===== src/rtl/rt_gray_pkg.sv =====
// Shared types for the gray-count transition monitor: FSM states, error codes
// and a reference gray-to-binary helper.
package rt_gray_pkg;

  typedef enum logic [1:0] {
    ST_IDLE  = 2'b00,
    ST_TRACK = 2'b01,
    ST_HALT  = 2'b10
  } state_e;

  typedef enum logic [1:0] {
    EC_NONE   = 2'b00,
    EC_NONADJ = 2'b01,
    EC_MULTI  = 2'b10
  } err_code_e;

  localparam int unsigned GRAY_MAX_W = 64;

  // Each binary bit is the XOR of the gray bits at and above it.
  function automatic logic [GRAY_MAX_W-1:0] gray2bin(input logic [GRAY_MAX_W-1:0] g);
    logic [GRAY_MAX_W-1:0] b;
    b = '0;
    for (int i = 0; i < GRAY_MAX_W; i++) begin
      b[i] = ^(g >> i);
    end
    return b;
  endfunction

endpackage


===== src/rtl/rt_gray2bin.sv =====
// Combinational gray-to-binary decoder of configurable width.
module rt_gray2bin #(
  parameter int unsigned PARAM_BIT_NUM = 32
) (
  input  logic [PARAM_BIT_NUM-1:0] rt_i_gray,
  output logic [PARAM_BIT_NUM-1:0] rt_o_bin
);

  always_comb begin
    rt_o_bin = '0;
    for (int i = 0; i < PARAM_BIT_NUM; i++) begin
      rt_o_bin[i] = ^(rt_i_gray >> i);
    end
  end

endmodule


===== src/rtl/rt_gray_mon.sv =====
// Gray-count transition monitor: classifies each accepted step as hold/up/down/
// illegal, keeps saturating error statistics and a first-error snapshot.
//
//  state    | meaning
//  ---------+-------------------------------------------------------------
//  ST_IDLE  | no reference yet; next valid sample becomes the reference
//  ST_TRACK | reference held; each valid sample is checked against it
//  ST_HALT  | stopped after an error (stop-on-error build); only clr exits
module rt_gray_mon
  import rt_gray_pkg::*;
#(
  parameter int unsigned PARAM_BIT_NUM     = 32,
  parameter int unsigned PARAM_ERR_CNT_W   = 16,
  parameter bit          PARAM_STOP_ON_ERR = 1'b0
) (
  input  logic                       rt_i_clk,
  input  logic                       rt_i_rst_n,
  input  logic                       rt_i_clr,
  input  logic                       rt_i_ld,
  input  logic                       rt_i_vld,
  input  logic [PARAM_BIT_NUM-1:0]   rt_i_gray,
  output logic [PARAM_BIT_NUM-1:0]   rt_o_bin,
  output logic                       rt_o_up,
  output logic                       rt_o_dn,
  output logic                       rt_o_err,
  output logic [1:0]                 rt_o_err_code,
  output logic                       rt_o_err_sticky,
  output logic [PARAM_ERR_CNT_W-1:0] rt_o_err_cnt,
  output logic [PARAM_BIT_NUM-1:0]   rt_o_snap_prev,
  output logic [PARAM_BIT_NUM-1:0]   rt_o_snap_cur,
  output logic [1:0]                 rt_o_state
);

  localparam logic [PARAM_BIT_NUM-1:0]   ONE_N = {{(PARAM_BIT_NUM-1){1'b0}}, 1'b1};
  localparam logic [PARAM_ERR_CNT_W-1:0] ONE_W = {{(PARAM_ERR_CNT_W-1){1'b0}}, 1'b1};

  state_e                     state_q;
  err_code_e                  err_code_q;
  logic [PARAM_BIT_NUM-1:0]   ref_gray_q;
  logic [PARAM_BIT_NUM-1:0]   bin_q;
  logic                       up_q, dn_q, err_q, sticky_q;
  logic [PARAM_ERR_CNT_W-1:0] cnt_q;
  logic [PARAM_BIT_NUM-1:0]   snap_prev_q, snap_cur_q;

  logic [PARAM_BIT_NUM-1:0]   cur_bin;
  logic [PARAM_BIT_NUM-1:0]   diff;
  logic [PARAM_BIT_NUM-1:0]   gray_xor;
  logic                       is_hold, is_up, is_dn, is_multi;

  rt_gray2bin #(.PARAM_BIT_NUM(PARAM_BIT_NUM)) u_dec (
    .rt_i_gray (rt_i_gray),
    .rt_o_bin  (cur_bin)
  );

  // bin_q doubles as the decoded reference, so the step is a plain subtraction.
  assign diff     = cur_bin - bin_q;
  assign gray_xor = rt_i_gray ^ ref_gray_q;
  assign is_hold  = (diff == '0);
  assign is_up    = (diff == ONE_N);
  assign is_dn    = (diff == '1);
  assign is_multi = |(gray_xor & (gray_xor - ONE_N));

  always_ff @(posedge rt_i_clk or negedge rt_i_rst_n) begin
    if (!rt_i_rst_n) begin
      state_q     <= ST_IDLE;
      err_code_q  <= EC_NONE;
      ref_gray_q  <= '0;
      bin_q       <= '0;
      up_q        <= 1'b0;
      dn_q        <= 1'b0;
      err_q       <= 1'b0;
      sticky_q    <= 1'b0;
      cnt_q       <= '0;
      snap_prev_q <= '0;
      snap_cur_q  <= '0;
    end else begin
      up_q  <= 1'b0;
      dn_q  <= 1'b0;
      err_q <= 1'b0;
      if (rt_i_clr) begin
        state_q     <= ST_IDLE;
        err_code_q  <= EC_NONE;
        sticky_q    <= 1'b0;
        cnt_q       <= '0;
        snap_prev_q <= '0;
        snap_cur_q  <= '0;
      end else if (state_q != ST_HALT) begin
        if (rt_i_ld) begin
          if (rt_i_vld) begin
            ref_gray_q <= rt_i_gray;
            bin_q      <= cur_bin;
            state_q    <= ST_TRACK;
          end else begin
            state_q <= ST_IDLE;
          end
        end else if (rt_i_vld) begin
          ref_gray_q <= rt_i_gray;
          bin_q      <= cur_bin;
          if (state_q == ST_IDLE) begin
            state_q <= ST_TRACK;
          end else if (is_up) begin
            up_q <= 1'b1;
          end else if (is_dn) begin
            dn_q <= 1'b1;
          end else if (!is_hold) begin
            err_q      <= 1'b1;
            sticky_q   <= 1'b1;
            err_code_q <= is_multi ? EC_MULTI : EC_NONADJ;
            if (cnt_q != '1) cnt_q <= cnt_q + ONE_W;
            if (!sticky_q) begin
              snap_prev_q <= ref_gray_q;
              snap_cur_q  <= rt_i_gray;
            end
            if (PARAM_STOP_ON_ERR) state_q <= ST_HALT;
          end
        end
      end
    end
  end

  assign rt_o_bin        = bin_q;
  assign rt_o_up         = up_q;
  assign rt_o_dn         = dn_q;
  assign rt_o_err        = err_q;
  assign rt_o_err_code   = err_code_q;
  assign rt_o_err_sticky = sticky_q;
  assign rt_o_err_cnt    = cnt_q;
  assign rt_o_snap_prev  = snap_prev_q;
  assign rt_o_snap_cur   = snap_cur_q;
  assign rt_o_state      = state_q;

endmodule


===== config.mk =====
export PLATFORM = asap7
export DESIGN_NAME = rt_gray_mon
export DESIGN_NICKNAME = d
export VERILOG_FILES = /design/src/rtl/rt_gray_pkg.sv /design/src/rtl/rt_gray2bin.sv /design/src/rtl/rt_gray_mon.sv
export SDC_FILE = /design/constraint.sdc
export NUM_CORES = 1
export LEC_CHECK = 0
export ABC_AREA = 1
export ABC_CLOCK_PERIOD_IN_PS = 730
export BUFFER_PORTS_ARGS = -buffer_cell BUFx2_ASAP7_75t_R
export CAP_MARGIN = 15
export CELL_PAD_IN_SITES_DETAIL_PLACEMENT = 1
export CELL_PAD_IN_SITES_GLOBAL_PLACEMENT = 1
export CORE_MARGIN = 1
export CORE_UTILIZATION = 49
export CORNER = BC
export DETAILED_ROUTE_END_ITERATION = 7
export PLACE_DENSITY = 0.85
export SLEW_MARGIN = 20
export SYNTH_ARGS = -nofsm -noshare
export SYNTH_HDL_FRONTEND = slang
export SYNTH_HIERARCHICAL = 1
export SYNTH_MINIMUM_KEEP_SIZE = 0
export SYNTH_SLANG_ARGS = --single-unit
export TNS_END_PERCENT = 100

===== constraint.sdc =====
# times in ps, capacitances in fF
create_clock -name rt_i_clk -period 730 [get_ports rt_i_clk]
set_clock_uncertainty 10 [all_clocks]
set_input_delay 146 -clock rt_i_clk [delete_from_list [all_inputs] [get_ports rt_i_clk]]
set_output_delay 146 -clock rt_i_clk [all_outputs]
set_load 2 [all_outputs]

==> results of run 1 <==
-- placed cells by master, fill, tap and decap left out, types with 15 or more instances in the layout --
master and n:
BUFx10 16, AOI21x1 88, NAND2x2 36, NAND2x1 177, BUFx3 15, NOR2x1 242, OA21x2 15, XOR2x2 158
NAND3x1 66, TIEHIx1 151, BUFx2 154, NAND3x2 30, DFFASRHQNx1 151, AO21x1 137, INVx1 196, AND2x2 48
OAI21x1 78, XNOR2x2 58, AND3x1 20
-- registers in the layout (all words and copies together) (netlist names) --
name / count
rt_o_snap_prev: 32
rt_o_bin: 32
rt_o_err_cnt: 16
ref_gray_q: 32
rt_o_up: 1
rt_o_snap_cur: 32
rt_o_err_sticky: 1
rt_o_dn: 1
rt_o_err: 1
rt_o_state: 1
rt_o_err_code: 2
-- power by group through the flow --
stage / Clock (mW) / Sequential, mW / Combinational (mW)
2_1_floorplan: 0 / 0.360 / 2.55
3_3_place_gp: 0 / 0.398 / 2.83
3_5_place_dp: 0 / 0.400 / 2.86
4_1_cts: 0.322 / 0.394 / 2.87
5_1_grt: 0.333 / 0.399 / 2.97
6_report: 0.320 / 0.393 / 2.86
-- worst register-to-register path, stage by stage, from the launching register on --
cell	delay, ps
DFFASRHQNx1	59
XNOR2x2	34
NOR2x1	20
NAND2x1	24
NOR2x1	22
NAND2x1	18
AOI21x1	11
NOR2x1	17
XOR2x1	20
NOR2x1	10
NAND2x1	12
NOR2x1	9
NAND2x1	17
NOR2x1	12
OAI21x1	37
BUFx24	42
NAND3x1	19
NAND2x1	12
-- per-stage QoR --
stage / cells / area (µm²)
detailed placement: 2046 / 234.5
global route: 2078 / 240.7
floorplan: 1782 / 222.6
CTS: 2078 / 240.7
finish: 2078 / 240.7
global placement: 2046 / 234.5
-- area by class of cell --
class	count	area, µm²	share of cell area, %
timing repair buffer	180	14.43	5.997
clock inverter	12	2.085	0.8662
sequential	151	57.24	23.78
inverter	200	8.806	3.659
clock buffer	20	4.068	1.690
tie	152	6.648	2.762
tap	154	4.491	1.866
multi-input combinational	1209	142.9	59.38
-- kinds of logic after synthesis --
family | after synthesis
AO/OA/AOI/OAI | 319
AND/OR/NAND/NOR | 657
buffers and inverters | 270
flip-flops | 151
XOR/XNOR | 231
adder cells (fa/ha/maj) | 2
other | 2
-- how the worst max path moves through the flow --
stage               cells after the start                 to  slack, ps           from
finish                                 23  rt_o_snap_cur[30]         86  rt_i_gray[31]
global route                           23  rt_o_snap_cur[30]         73  rt_i_gray[31]
CTS                                    23  rt_o_snap_cur[26]         95  rt_i_gray[31]
detailed placement                     23   rt_o_snap_cur[7]         28  rt_i_gray[31]
global placement                       23   rt_o_snap_cur[9]         35  rt_i_gray[31]
floorplan                              24   rt_o_snap_cur[0]         98  rt_i_gray[30]
-- metal layers --
metal,up-vias,track usage [%]
M7,-,0
M6,0,0
M5,0,2.693
M4,123,2.910
M3,705,25.00
M2,8222,24.82
M1,5453,-
==> metrics.txt, run 1 <==
post-synthesis xor/xnor area fraction=17.25%; maximum vdd drop=7.076 mV; RR Endpoint=rt_o_snap_cur[30]; post-synth top area share=26.49%; CP cell instances=BUFx2 > XOR2x2 > XOR2x2 > XOR2x2 > XOR2x2 > XOR2x1 > XNOR2x2 > NOR2x1 > NAND2x1 > NOR2x1 > NAND2x1 > AOI21x1 > NOR2x1 > XOR2x1 > NOR2x1 > NAND2x1 > NOR2x1 > NAND2x1 > NOR2x1 > OAI21x1 > BUFx24 > NAND3x1 > NAND2x1; CTS tree=done; largest family of logic cells by synthesized area=simple AND/OR/NAND/NOR gates; unique cell type count in the Yosys netlist=37; Reg2Reg Depth=17; compound-gate portion of the synthesized area=15.28%; Mapped Cells=1632; Sw Pwr=1.946 mW; total power=3.575 mW; remaining global-route overflow=0; M2 Wirelength=1768 µm; Seq cells post-synth=151; Syn. warnings=33; Total Wirelength=4939 µm; hpwl dp=4010 µm; status=completed; clock share of power=8.9%; Reg power frac=11.0%; setup_tns=0 ps; Area growth syn-to-layout=11.40%; Final Util=55.26%; Leak Pwr=137.6 nW; row count=77; Logic pwr share=80.1%; starting density of the core=49.60%; crit path max fanout=32; largest net degree at the start of global routing=104; Post-synth ARST share=100.0%; post-CTS sizing=0; placer's final routability congestion estimate=0.5923; unrepaired setup endpoints after global routing=no; register area share after synthesis=26.49%; HP Class=register to register; worst reg2reg path startpoint=rt_o_bin[14]; routed vias/inst=6.979; 1st-pass router iterations=4; max_slew headroom=17.15%; crit share post-route=88.27%; crit-path leading delay family=XOR/XNOR gates; Die X=23.00 µm; vias in the first global route=14073; final worst slack=85.61 ps; # H-tree levels=4; cell taking the most area after synthesis=DFFASRHQNx1; clock sink total=151; cts hold-fix bufs=0; post-synthesis adder-cell area fraction=0.1552%; CP Data Arrival Time=684 ps; pre-CTS worst setup slack=28.17 ps; Fill cells=3083; CP max stage cell=XOR2x2; worst slew pin tran=265.1 ps; Finish-stage setup viols=0; Hold EP=rt_o_snap_prev[22]; sw frac=54.44%; Area contributors post-synth=DFFASRHQNx1 26%, XOR2x2 12%, NOR2x1 9.8%; worst hold slack=36.03 ps; port bufs=155; Setup CP Type=input port to register; Core Area=435.6 µm²; Clock Pin Slew Worst Setup and Hold Paths=13 ps; CP Capture Type=register; CP Data Required Time=770 ps; DR WL M4=388 µm; Vias=14503; DRC errors left=0; Final Max Slew Viols=0; Netlist Area Pre-Place=216.1 µm²; Total Routing Usage GR=11.44%; post-synthesis simple-gate area fraction=33.44%; cell-internal power=1.628 mW; Hold Vio Cnt, Final=0; CTS Buffer Depth=2; WP buf/inv=2; routed len/inst=2.377 µm; R2R setup slack=306 ps; Die Y-Extent=23.00 µm; Worst Hold Depth=2; maxcap violations=0; Clk Latency, worst-skew pair=73 ps; initial DRC count=239; Most Frequent Cell on Critical Path=NOR2x1; number of nets with antenna violations after routing=0; CP Launch Type=input port; maximum clock frequency=1.552 GHz; layout net count=1949; full die area=528.9 µm²; cell with the most instances after synthesis=NOR2x1; PwrDens=14850 nW/µm²; Largest stage delay, worst path=39 ps; worst hold start=rt_o_snap_prev[22]; WL M3=2638 µm; I/O pin count=157; CTS root buffer=BUFx4; share of layout cells above drive strength 1=30.15%; top sig layer=M5; diode count=0; top_reg_cell synth=DFFASRHQNx1; syn_area_per_cell=0.1324 µm²; Tmin final=644.4 ps; Commonest cells post-synth=243 x NOR2x1, 196 x INVx1, 177 x NAND2x1, 158 x XOR2x2, 151 x DFFASRHQNx1; number of post-CTS setup repair buffers=0; first-pass GRT wire length=7680 µm; CTS buffer count=17
Power figures use the tool's default switching activity.
==> run 2, diff against run 1 <==
ABC_CLOCK_PERIOD_IN_PS = 810   (was 730)
CORE_UTILIZATION = 53   (was 49)
PLACE_DENSITY = 0.91   (was 0.85)
clock period = 810 ps   (was 730 ps; I/O delays follow)
==> metrics.txt, run 2 (synthesis results as in run 1) <==
DRC errors left=0; post-CTS sizing=0; Core Area=402.4 µm²; crit-path leading delay family=XOR/XNOR gates; port bufs=155; 1st-pass router iterations=4; Total Wirelength=5101 µm; commonest non-fill, non-tap cell in the layout=NOR2x1; R2R setup slack=361 ps; worst hold start=rt_o_snap_cur[12]; clock sink total=151; full die area=492.4 µm²; initial DRC count=292; cell area after layout=239.1 µm²; Area growth syn-to-layout=10.65%; CP Launch Type=input port; largest net degree at the start of global routing=104; CTS tree=done; commonest cells after routing, fill and taps aside=242 x NOR2x1, 196 x INVx1, 177 x NAND2x1, 158 x XOR2x2, 155 x BUFx2; max_slew headroom=22.12%; CP Capture Type=register; first-pass GRT wire length=7790 µm; CTS buffer count=17; total power=3.218 mW; Die X=22.19 µm; Clock Pin Slew Worst Setup and Hold Paths=16 ps; setup_tns=0 ps; Reg2Reg Depth=18; CP cell instances=BUFx2 > XOR2x2 > XOR2x2 > XOR2x2 > XOR2x2 > XOR2x2 > NOR2x1 > INVx1 > FAx1 > INVx1 > AOI21x1 > OAI21x1 > NAND3x1 > NAND2x1 > XNOR2x2 > NOR2x1 > NAND2x1 > NOR2x1 > NAND2x1 > NOR2x1 > OAI21x1 > BUFx6f > AO21x1 > NAND2x2; worst reg2reg path startpoint=rt_o_bin[0]; unrepaired setup endpoints after global routing=no; Tmin final=686.3 ps; cts hold-fix bufs=0; layout net count=1941; Final Max Slew Viols=0; Leak Pwr=135.7 nW; number of post-CTS setup repair buffers=0; worst slew pin tran=249.2 ps; worst hold slack=37.34 ps; maximum vdd drop=5.884 mV; starting density of the core=53.69%; hpwl dp=4072 µm; Worst Hold Depth=2; Largest stage delay, worst path=39 ps; remaining global-route overflow=0; number of nets with antenna violations after routing=0; CTS Buffer Depth=2; final worst slack=123.7 ps; Vias=14835; stages on the worst setup path=24; RR Endpoint=rt_o_snap_prev[13]; CP max stage cell=AO21x1; crit path max fanout=38; maxcap violations=0; row count=74; CP Data Arrival Time=727 ps; WP buf/inv=4; Final Util=59.41%; Cell Area, Placed=233.2 µm²; HP Class=register to register; Most Frequent Cell on Critical Path=XOR2x2; Total Routing Usage GR=12.73%; CTS root buffer=BUFx4; # H-tree levels=4; Non-Filler Instances=2064; I/O pin count=157; CP Data Required Time=851 ps; placer's final routability congestion estimate=0.6127; routed vias/inst=7.188; pre-CTS worst setup slack=83.40 ps; Hold EP=rt_o_snap_cur[12]; vias in the first global route=14157; Hold Vio Cnt, Final=0; Clk Latency, worst-skew pair=70 ps; routed len/inst=2.471 µm; diode count=0; Setup CP Type=input port to register; Finish-stage setup viols=0; maximum clock frequency=1.457 GHz; share of layout cells above drive strength 1=29.85%; Fill cells=2939; crit share post-route=84.73%; PwrDens=13460 nW/µm²; Die Y-Extent=22.19 µm; status=completed; DP Cell Count=2032
[run 2: cell types whose count changed in the layout (fill, tap and decap cells not counted), sizes merged]
cell	before	now
BUF	200	191
INV	208	209
[run 2: power breakdown]
part	internal (mW)	leakage [nW]	switching (mW)
clock	0.139	4.54	0.134
sequential	0.276	16.7	0.0788
combinational	1.04	114	1.55
[run 2: tightest hold or removal path, cell delays in order, from the launching register on]
cell	delay [ps]
DFFASRHQNx1	43
AO21x1	13
NAND2x1	5
[run 2: final cells by class]
cell class / count / area (µm²) / share of cell area [%]
Tap cell: 148 / 4.316 / 1.805
Inverter: 200 / 8.806 / 3.684
Timing Repair Buffer: 172 / 13.27 / 5.550
Tie cell: 152 / 6.648 / 2.781
Sequential cell: 151 / 57.24 / 23.94
Multi-Input combinational cell: 1209 / 142.9 / 59.79
Clock inverter: 13 / 2.187 / 0.9148
Clock buffer: 19 / 3.674 / 1.537
[run 2: worst max path at each step]
| stage | startpoint | endpoint | slack, ps |
|---|---|---|---|
| final | rt_i_gray[31] | rt_o_snap_prev[13] | 124 |
| after global routing | rt_i_gray[31] | rt_o_snap_cur[21] | 117 |
| after CTS | rt_i_gray[31] | rt_o_snap_cur[1] | 147 |
| after detailed placement | rt_i_gray[31] | rt_o_snap_prev[10] | 83 |
| after global placement | rt_i_gray[31] | rt_o_snap_cur[17] | 98 |
| after floorplan | rt_i_gray[30] | rt_o_snap_cur[0] | 162 |
[run 2: per-layer routing]
metal  wire length (µm)  GRT usage, %
M7                    0             0
M6                    0             0
M5                  131         2.530
M4                  474         3.417
M3                 2720         27.84
M2                 1775         27.87
